`src/rtl/mem_seq.sv`:
```
// Memory access sequencer: runs fetch / data read / data write cycles against a
// ready-handshake memory and drives the IR / data-register load code.
module mem_seq #(
    parameter int unsigned TIMEOUT = 15
) (
    input  logic        clk,
    input  logic        reset,
    input  logic        fetch_req,
    input  logic        rw_req,
    input  logic        rw_we,
    input  logic [15:0] pc,
    input  logic [15:0] data_addr,
    input  logic [15:0] wdata,
    input  logic        err_clr,
    input  logic [15:0] mem_rdata,
    input  logic        mem_ready,
    output logic [15:0] mem_addr,
    output logic [15:0] mem_wdata,
    output logic        mem_rd_n,
    output logic        mem_wr_n,
    output logic [1:0]  rec,
    output logic [15:0] rdata,
    output logic        busy,
    output logic        done,
    output logic        timeout_err
);

    typedef enum logic [2:0] {
        S_IDLE,
        S_ADDR,
        S_WAIT,
        S_LATCH,
        S_ERR
    } state_t;

    state_t      r_state;
    state_t      w_next;
    logic        w_accept;
    logic        w_active;
    logic [15:0] r_addr;
    logic [15:0] r_wdata;
    logic [15:0] r_rdata;
    logic        r_is_fetch;
    logic        r_we;
    logic        r_terr;
    logic [7:0]  r_cnt;

    always_comb begin
        w_next   = r_state;
        w_accept = 1'b0;
        case (r_state)
            // LATCH's closing edge doubles as the IDLE accept point, giving
            // back-to-back accesses with no idle cycle in between.
            S_IDLE, S_LATCH: begin
                if (rw_req || fetch_req) begin
                    w_accept = 1'b1;
                    w_next   = S_ADDR;
                end else begin
                    w_next = S_IDLE;
                end
            end
            S_ADDR: w_next = S_WAIT;
            S_WAIT: begin
                if (mem_ready)
                    w_next = S_LATCH;
                else if (32'(r_cnt) + 32'd1 >= TIMEOUT)
                    w_next = S_ERR;
            end
            S_ERR:   w_next = S_IDLE;
            default: w_next = S_IDLE;
        endcase
    end

    always_ff @(posedge clk or negedge reset) begin
        if (!reset) begin
            r_state    <= S_IDLE;
            r_addr     <= '0;
            r_wdata    <= '0;
            r_rdata    <= '0;
            r_is_fetch <= 1'b0;
            r_we       <= 1'b0;
            r_terr     <= 1'b0;
            r_cnt      <= '0;
        end else begin
            r_state <= w_next;
            if (w_accept) begin
                r_is_fetch <= !rw_req;
                r_we       <= rw_req && rw_we;
                r_addr     <= rw_req ? data_addr : pc;
                r_wdata    <= wdata;
                r_cnt      <= '0;
            end else if (r_state == S_WAIT && !mem_ready) begin
                r_cnt <= r_cnt + 8'd1;
            end
            if (r_state == S_LATCH && !r_is_fetch && !r_we)
                r_rdata <= mem_rdata;
            // A set in ERR overrides a simultaneous clear.
            if (r_state == S_ERR)
                r_terr <= 1'b1;
            else if (err_clr)
                r_terr <= 1'b0;
        end
    end

    assign w_active    = (r_state == S_ADDR) || (r_state == S_WAIT) || (r_state == S_LATCH);
    assign mem_addr    = r_addr;
    assign mem_wdata   = r_wdata;
    assign mem_rd_n    = !(w_active && !r_we);
    assign mem_wr_n    = !(w_active && r_we);
    assign rec         = (r_state != S_LATCH) ? 2'b00 :
                         r_is_fetch           ? 2'b10 :
                         !r_we                ? 2'b01 : 2'b00;
    assign rdata       = r_rdata;
    assign busy        = (r_state != S_IDLE);
    assign done        = (r_state == S_LATCH);
    assign timeout_err = r_terr;

endmodule

```
`config.mk`:
```
export PLATFORM = ihp-sg13g2
export DESIGN_NAME = mem_seq
export DESIGN_NICKNAME = d
export VERILOG_FILES = /design/src/rtl/mem_seq.sv
export SDC_FILE = /design/constraint.sdc
export NUM_CORES = 1
export LEC_CHECK = 0
export BUFFER_PORTS_ARGS = -buffer_cell sg13g2_buf_2
export CORE_MARGIN = 20
export CORE_UTILIZATION = 49
export DETAILED_ROUTE_END_ITERATION = 10
export PLACE_DENSITY = 0.81
export SKIP_LAST_GASP = 1
export SLEW_MARGIN = 10
export SYNTH_ARGS = -nofsm -noshare
export SYNTH_HDL_FRONTEND = slang
export SYNTH_SLANG_ARGS = --single-unit
```
`constraint.sdc`:
```
create_clock -name clk -period 1.7 [get_ports clk]
set_input_delay 0.34 -clock clk [delete_from_list [all_inputs] [get_ports clk]]
set_output_delay 0.34 -clock clk [all_outputs]
set_load 0.005 [all_outputs]
```
==> impl_summary.md, run 1 <==
Outcome
The run finished, with violations left. The checks that failed: max-fanout violations.

Die
The die boundary height is 140 um. In this run the count of I/O pins placed on the die edge is 126. The initial utilization of the core area, before any placement, comes to 52.2%. The full die area is 19600 um2. The core footprint is 9390 um2. The die is 140 um wide. The total number of placement rows is 25.

Tap insertion was completed with 0 tapcells.

Finish
The proportion of layout cells with a drive suffix above 1 is 36.7%. The sequential cells in the finished layout cover a total of 3040 um2. The number of cells in the finished layout apart from fillers is 395. The area used by multi-input combinational logic is 1710 um2. The antenna diode instance count is 0. The layout has 429 filler cells.

The area growth from synthesis to layout is 33.3%. After routing the design area is 6530 um2. The net count of the finished layout is 466.

Worst setup path
The worst setup path startpoint is r_state[2]. The setup check on the worst reg-to-reg path leaves a slack of 340 ps. The required time at the worst-slack endpoint is 1360 ps.

The launch instance of the worst register-to-register path is r_state[0]. The worst reg2reg path endpoint is mem_addr[1]. The total buffers and inverters traversed by the critical path is 2.

The critical path crosses 5 cells after its start point. The destination of the critical timing path is rec[1]. The critical path is of the reg2out type. Of all nets on the critical path, the largest fanout is 8.

The path depth of the worst reg2reg path is 7. The cell type group with the largest total delay on the critical path is simple AND/OR/NAND/NOR gates. The category of the worst setup path capture point is an output pin. The critical path goes through nand2b_1 -> buf_1 -> nor2_1 -> and2_1 -> buf_2.

The maximum cell stage delay along the critical path is 250 ps. The slowest cell on the critical path is dfrbpq_1. The kind of launch point of the worst setup path is a flip-flop. For the worst setup path, the data arrival time is 1150 ps.

Power
The maximum VDD drop is 9.12 mV. The internal power of the cells totals 0.00448 W. The analysis attributes to cell leakage a power of 226 nW. The total power of the final layout is 0.00585 W. The combinational cell fraction of total power is 28.3%. The switching power as a share of total power is 23.3%. The clock network fraction of design power is 18.7%. In this run the power density over the cells is 896 nW/um2. The sequential group share of total power is 53.0%. For this design the total switching power over the nets is 0.00136 W.

Routing
The detailed-router iteration count before antenna repair is 4. The final routed DRC violation total is 0. After the first detailed-routing iteration, the DRC count stood at 133.

The detail route stage leaves a number of antenna-violating nets equal to 0. The routed via count divided by cell count is 5.63. The total detailed-routing wirelength is 11000 um. Dividing the detail-routed wire length by the instance count gives 27.9 um. For this block, the via count after detailed routing is 2223.

STA
The number of pins with negative max-slew slack in the final report was 0. The max-fanout violation count is 1. The setup TNS after final layout is 0 ps. Setup violations remaining at the end of the flow were counted as 0. Subtracting the final worst setup slack from the clock period gives 1490 ps. The worst setup skew after layout is 2.28 ps. In this run the tightest slew margin relative to its limit is 87.6%. The slew of the pin with the lowest slew margin is 310 ps.

Setup repair after global routing left no endpoint under its margin. The peak clock frequency supported by timing is 670 MHz. The share of the clock period used by the worst path is 87.8%. The total count of hold-check failures in the final report is 0.

Placement
The count of port buffers added during placement is 125. In this run the cell area measured after placement is 6120 um2. The post-DP HPWL is 9090 um. Counting tap cells, the placed design contains a total of 376 instances. The placer's final routability congestion estimate is 0.595.

CTS
The count of hold-fix buffers inserted at cts is 0. In this run, post-CTS repair resized a total of 0 instances. The number of buffers added by the clock tree synthesis step is 17. The clock passes through at most 2 buffers. The clock-pin slew of the registers on the worst-case setup and hold paths is 30 ps. Clock latency on the worst-skew pair, taken at its later pin, is 330 ps. The H-tree was split into 4 levels. The number of sinks driven by the clock tree is 62.

The CTS tree is built. Post-CTS timing repair inserted 0 buffers for setup. In this run the clock root is driven by a buf_4.

Logic synthesis
The area share of the largest cell type after synthesis is 62.0%. The cell taking the most area after synthesis is dfrbpq_1. The post-synthesis average cell area is 20.8 um2. The total number of yosys warnings is 1. After synthesis, the most frequently instantiated cells are dfrbpq_1, a21oi_1, mux2_1, nor2_1, nor2b_1. The number of unique standard cell types used by synthesis is 24. Among all flip-flop cells after synthesis, the most frequent one is dfrbpq_1. The most frequent cell after synthesis is dfrbpq_1.

After synthesis the netlist holds a flip-flop and latch count of 62. The total nets after synthesis is 306. In the post-synthesis netlist, the biggest area contributors are dfrbpq_1, mux2_1, a21oi_1, nor2_1, nor2b_1.

The portion of the post-synthesis area used by sequential elements is 62.0%. The number of standard cells after synthesis is 235. The synthesized netlist occupies a cell area of 4900 um2.

GRT
The first global-routing pass estimated 16400 um of wire. For this run the aggregate overflow at the end of global routing stands at 0. The initial antenna violation count is 0. The via count of the first global-routing pass is 2328.

Entering global routing, the biggest net connects 17 pins. The total track usage is 7.82%.

Flow run
The number of violations of the max-capacitance limit is 0.

Worst hold path
The worst hold path class is in2reg. The hold path startpoint is rw_we.
## cell usage in the layout, fill, tap and decap left out, drive strengths merged, types with 5 or more instances in the layout
cell type and n:
a21oi 35, buf 171, dfrbpq 62, inv 7, mux2 32, nand3 5, nor2 32, nor2b 19
nor4 5, xnor2 6
## cells by family (layout without fill, tap and decap cells)
family | Yosys count | count (layout) | synth area share, %
mux | 32 | 32 | 11.9
buf+inv | 18 | 178 | 3.04
xor+xnor | 9 | 9 | 2.67
flops | 62 | 62 | 62.0
compound gates | 39 | 39 | 7.34
simple gates | 75 | 75 | 13.1
## metal layers
metal	global-route usage, %	up-vias	wire, um
Metal1	-	1172	-
Metal2	19.2	1010	5700
Metal3	12.9	41	5140
Metal4	0	0	165
Metal5	0	-	0
## area by class of cell
| class | instances | area share [%] |
|---|---|---|
| Sequential cell | 62 | 46.5 |
| Multi-Input combinational cell | 155 | 26.2 |
| Clock buffer | 17 | 6.00 |
| Inverter | 5 | 0.417 |
| Clock inverter | 2 | 0.167 |
| Timing Repair Buffer | 154 | 20.7 |
## how the worst min path moves through the flow
stage	end	slack (ps)	cells past startpoint
after global placement	mem_addr[10]	290	2
after floorplan	r_is_fetch	280	2
after detailed placement	mem_addr[12]	300	2
after CTS	r_we	180	3
after global routing	mem_wdata[5]	170	2
final	r_we	190	3
## power by group through the flow
| stage | sequential [W] | combinational [W] | clock [W] |
|---|---|---|---|
| after detailed placement | 0.00311 | 0.00168 | 0 |
| after CTS | 0.00310 | 0.00168 | 0.00111 |
| final | 0.00310 | 0.00165 | 0.00109 |
| after global routing | 0.00315 | 0.00182 | 0.00117 |
| after floorplan | 0.00309 | 0.000877 | 0 |
| after global placement | 0.00309 | 0.00163 | 0 |
## stage by stage
stage	utilization [%]	setup slack (ps)	hold slack, ps
after floorplan	-	450	280
after global placement	65.2	392	292
after detailed placement	65.2	285	298
after CTS	69.5	196	176
after global routing	69.5	91.1	172
final	69.5	208	186
## worst reg2reg max path, stage delays in order (launching register included)
cell,delay (ps)
dfrbpq_1,260
xor2_1,150
nor3_1,190
buf_2,150
buf_1,170
buf_1,190
nor2_1,60
a21oi_1,60
## state kept, by name, indices dropped and copies added (netlist names)
signal and cells:
mem_addr 16, mem_wdata 16, rdata 16, r_cnt 8, r_state 3, r_is_fetch 1
r_we 1, timeout_err 1
(Power assumes the default switching activity.)
==> inputs of run 2 (changes only) <==
==> constraint.sdc (replaced) <==
create_clock -name clk -period 1.7 [get_ports clk]
set_input_delay 0.17 -clock clk [delete_from_list [all_inputs] [get_ports clk]]
set_output_delay 0.17 -clock clk [all_outputs]
set_load 0.005 [all_outputs]
==> run 2 against run 1 <==
The flow still finishes with violations (max-fanout violations); wire length hardly changed; final cell count is 0.76% lower; first-iteration DRC count is 38% higher; critical path depth is 1 higher; power is 0.25% higher; worst setup slack better by 92 ps; flip-flop and latch count stayed put; clock skew hardly changed; via count is 0.67% lower; non-clock buffer count is 3 lower; sequential power hardly changed; largest cell class unchanged.
==> impl_summary.md, run 2 (synthesis gave the netlist of run 1 again) <==
Power
The power density of the placed cells is 899 nW/um2 (+0.31%). The switching component of the power is 0.00136 W (+0.15%). The sequential group share of total power was 52.8% (-0.2 points). The cell leakage power was 230 nW (+1.8%). The maximum VDD drop is 6.97 mV (-24%).

The combinational cell fraction of total power was 28.3% (about the same). The switching power as a share of total power is 23.3% (about the same). The cell-internal power is 0.00450 W (+0.28%).

The clock network fraction of design power is 18.9% (+0.2 points).

Worst setup path
The data arrival time of the critical path is 1600 ps (+450 ps). The path depth of the worst reg2reg path is 6 (-1). The slowest stage of the critical path belongs to the cell nor3_1. Traced cell by cell, the critical path runs through xor2_1 -> nor3_1 -> buf_1 -> buf_1 -> nor2_1 -> a21oi_1. The required time at the worst-slack endpoint was 1900 ps (+540 ps).

The largest driver fanout on the critical path was 8 (unchanged). In this run the critical register-to-register path is captured at mem_addr[0]. The most numerous cell type found on the critical path is buf_1. The category of the worst setup path capture point is a flip-flop. The maximum cell stage delay along the critical path is 390 ps (+140 ps).

The critical path in this run is classified as reg2reg. The kind of launch point of the worst setup path is a flip-flop. The setup slack on the worst flop-to-flop path is 300 ps (-40 ps).

In this run the critical register-to-register path is launched from r_state[0].

Die
The effective utilization at floorplan was 52.2% (unchanged). The core footprint was 9390 um2 (unchanged). The full die area is 19600 um2 (unchanged).

The total number of placement rows was 25 (unchanged). The number of well-tap cells placed is 0 (unchanged). The width of the die is 140 um (unchanged).

The die boundary height is 140 um (unchanged). The I/O pin count is 126 (unchanged).

Routing
The per-cell routed wire length came to 28.1 um (+0.85%). The routed via count divided by cell count is 5.63 (about the same). The detailed-route via count is 2208 (-0.67%). The detailed-router iteration count before antenna repair is 4 (unchanged). The number of DRC markers after the initial detailed-route iteration was 183 (+38%). The count of nets left with antenna violations after detail routing is 0 (unchanged).

The final routed DRC violation total is 0 (unchanged). The total detailed-routing wirelength was 11000 um (about the same).

STA
The peak clock frequency supported by timing is 714 MHz (+6.6%). The worst setup skew after layout is 2.61 ps (+0.338 ps). Setup repair after global routing left no endpoint under its margin. The total count of hold-check failures in the final report was 0 (unchanged).

The number of pins with negative max-slew slack in the final report was 0 (unchanged). The share of the clock period used by the worst path was 82.3% (-5.4 points). The worst-case setup margin in the final layout is 300 ps (+92.2 ps).

The setup TNS after final layout was 0 ps (unchanged). The final setup violation count is 0 (unchanged). The slew of the pin with the lowest slew margin is 470 ps (+160 ps). The max-slew headroom at the worst pin came to 81.2% (-6.4 points).

The time the final worst path needs with I/O delays and setup is 1400 ps (-92.2 ps). The max-fanout violation count is 1 (unchanged).

CTS
The count of hold-fix buffers inserted at cts is 0 (unchanged). The post-CTS resize count is 0 (unchanged). The number of levels in the clock H-tree came to 4 (unchanged). The maximum count of clock buffers along a single path is 2 (unchanged). The root buffer cell is buf_4. The number of setup buffers added after CTS was 0 (unchanged). The clock-pin slew of the registers on the worst-case setup and hold paths is 30 ps (about the same). TritonCTS built the clock tree. The number of sinks driven by the clock tree is 62 (unchanged). The number of buffers added by the clock tree synthesis step came to 17 (unchanged). The worst-skew pair later-pin latency was 330 ps (about the same).

Finish
The area growth from synthesis to layout is 33.2% (about the same). The most common cell after layout, fill and taps aside is buf_2. The antenna diode instance count was 0 (unchanged). The core occupancy in the finished layout is 69.5% (about the same). The net count of the finished layout was 463 (-0.64%). The proportion of layout cells with a drive suffix above 1 is 37.5% (+0.79 points).

The number of fill cells in the layout is 417 (-2.8%). The top cell types in the final layout, fill and taps aside, are buf_2, dfrbpq_1, a21oi_1, nor2_1, mux2_1. The area of all placed cells without fillers is 6520 um2 (about the same).

Flow run
The number of violations of the max-capacitance limit is 0 (unchanged).

Worst hold path
The hold path startpoint is rw_we. The worst hold path stage count is 3 (unchanged). The endpoint of the worst hold-timing path is r_we.

The worst hold path class is in2reg.

GRT
The first-pass GRT wire length is 16500 um (+0.79%). The total track usage was 7.78% (-0.036 points). The initial antenna violation count is 0 (unchanged). The via count of the first global-routing pass is 2340 (+0.52%). The pin count of the biggest net entering global routing is 17 (unchanged). The remaining global-route overflow came to 0 (unchanged).

Placement
The pre-CTS setup slack is 336 ps (+50.6 ps). The count of port buffers added during placement is 125 (unchanged). The post-DP HPWL is 9170 um (+0.97%). The placed cell area is 6120 um2 (about the same). The placer's final routability congestion estimate is 0.596 (+0.17%).

Outcome
The final reports fail on max-fanout violations. The flow ran to the end, but the final reports show violations.
-- run 2: cell types whose count changed in the layout (fill, tap and decap cells not counted), sizes merged --
cell,before,now
buf,171,168
-- run 2: metrics by stage --
step                power, W  hold WS (ps)  std cells
detailed placement   0.00479           298        373
floorplan            0.00396           267        235
finish               0.00586          24.1        392
global placement     0.00473           292        373
CTS                  0.00591          13.0        392
global route         0.00615          7.11        392
-- run 2: worst max-delay path by stage --
stage / endpoint / start / cells past startpoint / slack [ps]
after floorplan: rdata[10] / r_state[2] / 5 / 510
after global placement: mem_addr[12] / r_state[0] / 6 / 450
after detailed placement: mem_addr[0] / r_state[0] / 6 / 340
after CTS: rec[0] / r_state[0] / 3 / 310
after global routing: mem_addr[0] / r_state[0] / 6 / 200
final: mem_addr[0] / r_state[0] / 6 / 300
-- run 2: cell type report --
cell class / instances / area [um2] / share of cell area [%]
Sequential cell: 62 / 3040 / 46.6
Clock buffer: 17 / 392 / 6.01
Inverter: 5 / 27.2 / 0.417
Multi-Input combinational cell: 155 / 1710 / 26.2
Clock inverter: 2 / 10.9 / 0.167
Timing Repair Buffer: 151 / 1340 / 20.6
-- run 2: routing by layer --
layer   vias up  GRT usage (%)  wire length (um)
Metal1     1162              -                 -
Metal2     1022           19.4              5810
Metal3       24           12.6              5110
Metal4        0              0                97
Metal5        -              0                 0
-- run 2: worst max-delay path: cells and delay by family (launching register included) --
| family | cells | cell delay [ps] |
|---|---|---|
| xor gates and xnor gates | 1 | 140 |
| and+or+nand+nor | 2 | 440 |
| DFF | 1 | 240 |
| buffers and inverters | 2 | 390 |
| AOI/OAI and AO/OA | 1 | 70 |
-- run 2: power by group through the flow --
stage          logic [W]  clock network [W]  registers [W]
3_3_place_gp     0.00163                  0        0.00310
6_report         0.00166            0.00111        0.00310
4_1_cts          0.00169            0.00112        0.00310
2_1_floorplan   0.000877                  0        0.00309
3_5_place_dp     0.00168                  0        0.00312
5_1_grt          0.00182            0.00117        0.00315
==> inputs of run 3 (changes only) <==
Settings changed: CORE_UTILIZATION 49 to 44, PLACE_DENSITY 0.81 to 0.77.
Clock period 1.7 ns to 1.25 ns, I/O delays scaled along.
==> run 3 against run 2 <==
The flow still finishes with violations (max-fanout violations); sequential power rose by 36%; register-to-register slack got worse by 240 ps; count of clock-buffer cells in the layout unchanged; non-clock buffer count grew 50; final cell count rose by 13%; clock skew about the same; sequential share of layout area decreased by 4.6 points; utilization down 1.9 points; largest power group unchanged; die area up 8.1%; critical endpoint is now rec[0]; via count increased by 4.2%; combinational power rose by 45%.
==> impl_summary.md, run 3 (synthesis gave the netlist of run 1 again) <==
STA
The number of pins with negative max-slew slack in the final report came to 0 (unchanged). The share of the clock period used by the worst path is 96.4%. The max-fanout violation count came to 1 (unchanged). The worst setup skew after layout is 2.62 ps (+0.00330 ps). The final setup violation count is 0 (unchanged). The max-slew headroom at the worst pin was 90.6% (+9.3 points). The total count of hold-check failures in the final report is 0 (unchanged). The setup TNS after final layout is 0 ps (unchanged).

The worst path in the final design needs a cycle of 1200 ps, including I/O delays and setup. The slew of the pin with the lowest slew margin was 237 ps (-234 ps). The peak clock frequency supported by timing is 830 MHz.

Die
The total number of placement rows came to 27 (+8.0%). The number of well-tap cells placed is 0 (unchanged). The full die area is 21200 um2 (+8.1%). The width of the die was 145 um (+3.9%). The effective utilization at floorplan is 45.6% (-6.5 points).

The core footprint is 10700 um2 (+14%). The I/O pin count was 126 (unchanged). The die boundary height came to 145 um (+3.9%).

Worst setup path
The largest driver fanout on the critical path is 6 (-2). The data arrival time of the critical path came to 1080 ps (-520 ps). The maximum cell stage delay along the critical path is 210 ps (-180 ps). The required time at the worst-slack endpoint came to 1120 ps (-780 ps). The kind of launch point of the worst setup path is a flip-flop. The worst setup path is captured at an output pin. Among all stages on the critical path, the largest delay is contributed by dfrbpq_2. The critical path in this run is classified as reg2out. The cell type group with the largest total delay on the critical path is simple AND/OR/NAND/NOR gates. The signal on the critical path passes through nand2b_1 -> nor4_2 -> buf_4 -> buf_2. The total buffers and inverters traversed by the critical path is 2 (unchanged).

Finish
The number of cells in the finished layout apart from fillers is 442 (+13%). The most common cell after layout, fill and taps aside is buf_2. The number of fill cells in the layout came to 478 (+15%). The area of all placed cells without fillers came to 7250 um2 (+11%). The antenna diode instance count came to 0 (unchanged).

The net count of the finished layout is 513 (+11%). The proportion of layout cells with a drive suffix above 1 is 35.7% (-1.8 points). In the layout the commonest cells are buf_2, dfrbpq_1, dlygate4sd3_1, a21oi_1, mux2_1. The area growth from synthesis to layout is 48.0%.

CTS
The number of buffers added by the clock tree synthesis step is 17 (unchanged). The number of levels in the clock H-tree is 4 (unchanged). The number of sinks driven by the clock tree is 62 (unchanged).

TritonCTS built the clock tree. The worst-skew pair later-pin latency is 330 ps (about the same). Clock tree synthesis selected as its root buffer the cell buf_4. The maximum count of clock buffers along a single path was 2 (unchanged). The clock-pin slew of the registers on the worst-case setup and hold paths is 30 ps (about the same).

GRT
The total track usage is 7.46% (-0.33 points). The first-pass GRT wire length is 17000 um (+3.2%). The Metal4 usage is 0% (unchanged).

The initial antenna violation count came to 0 (unchanged). The global routing Metal2 resource utilization is 17.0% (-2.4 points). The pin count of the biggest net entering global routing is 17 (unchanged).

The global routing Metal3 resource utilization is 13.2% (+0.69 points). The remaining global-route overflow came to 0 (unchanged). The global routing stage identified its most utilized layer as Metal2. The via count of the first global-routing pass is 2482 (+6.1%).

Power
The switching component of the power was 0.00186 W (+36%). The total power of the final layout was 0.00811 W (+38%). The cell-internal power is 0.00626 W (+39%). The sequential group share of total power is 52.0% (-0.8 points). The power density of the placed cells is 1120 nW/um2 (+25%). The clock network fraction of design power is 18.4% (-0.5 points). The switching power as a share of total power is 22.9% (-0.41 points). The combinational cell fraction of total power was 29.5% (+1.2 points). The maximum VDD drop is 10.1 mV (+45%). The cell leakage power is 286 nW (+24%).

Flow run
The number of violations of the max-capacitance limit is 0 (unchanged).

Placement
The count of port buffers added during placement was 125 (unchanged). The placed cell area is 6170 um2 (+0.74%). The placer's final routability congestion estimate was 0.601 (+0.75%).

The post-placement cell count is 378 (+1.3%). The post-DP HPWL came to 8790 um (-4.2%).

Routing
The per-cell routed wire length was 26.3 um (-6.2%). The routed length on Metal3 is 5740 um (+12%). The detailed-router iteration count before antenna repair is 4 (unchanged). The amount of wire on Metal4 after detailed routing was 193 um (+99%). The Metal2 routed wirelength after detailed routing is 5710 um (-1.7%). The detailed-route via count is 2301 (+4.2%). The routed via count divided by cell count is 5.21 (-7.6%).

The total detailed-routing wirelength is 11600 um (+5.7%). The number of DRC markers after the initial detailed-route iteration is 98 (-46%). The count of nets left with antenna violations after detail routing is 0 (unchanged). The final routed DRC violation total was 0 (unchanged).

Worst hold path
The worst hold path class is in2reg.

Outcome
The flow ran to the end, but the final reports show violations. The final reports fail on max-fanout violations.
[run 3: cell types whose count changed in the layout (fill, tap and decap cells not counted)]
cell	delta
nor2_2	+1
dlygate4sd3_1	+37
nor2_1	-1
buf_2	+6
dfrbpq_2	+3
buf_1	+6
dfrbpq_1	-3
buf_4	+1
[run 3: power by group through the flow]
stage          Sequential [W]  Combinational, W  Clock [W]
2_1_floorplan         0.00420           0.00119          0
3_3_place_gp          0.00422           0.00224          0
3_5_place_dp          0.00423           0.00231          0
4_1_cts               0.00422           0.00239    0.00152
5_1_grt               0.00429           0.00263    0.00160
6_report              0.00422           0.00240    0.00149
[run 3: stage by stage]
stage / utilization, % / hold WS (ps) / setup WS (ps)
global placement: 57.5 / 292 / 160
finish: 67.6 / 18.8 / 45.5
global route: 67.6 / 0.0836 / -37.7
CTS: 66.7 / 3.39 / 2.79
floorplan: - / 222 / 62.9
detailed placement: 57.5 / 298 / 101
[run 3: repair_timing]
action	in CTS	in global routing
pin swaps	0	1
resized for setup	4	3
setup buffers	1	7
hold buffers	35	2
endpoints found under the hold margin	37	2
setup endpoints to repair	2	10
[run 3: final timing paths]
check,from,end,slack [ps],cells past startpoint
worst max-delay path,r_state[1],rec[0],50,4
worst min-delay path,err_clr,timeout_err,20,4
worst max register to register,r_state[1],rdata[4],60,5
worst min register to register,mem_addr[13],mem_addr[13],300,2
max in group asynchronous,reset,rdata[6],420,4
min in group asynchronous,reset,mem_wdata[15],360,2
[run 3: area by class of cell]
type	instances	area [um2]	share of cell area, %
sequential	62	3040	42.0
multi-input combinational	155	1710	23.7
timing repair buffer	201	2060	28.4
clock buffer	17	392	5.41
clock inverter	2	10.9	0.150
inverter	5	27.2	0.375
[run 3: tightest hold or removal path, cell delays in order]
cell and delay, ps:
buf_2 50, inv_1 30, a22oi_1 70, inv_1 40
[run 3: routing by layer]
metal,up-vias,part of all wire [%]
Metal3,34,49
Metal5,-,0
Metal2,996,49
Metal1,1271,-
Metal4,0,1.7
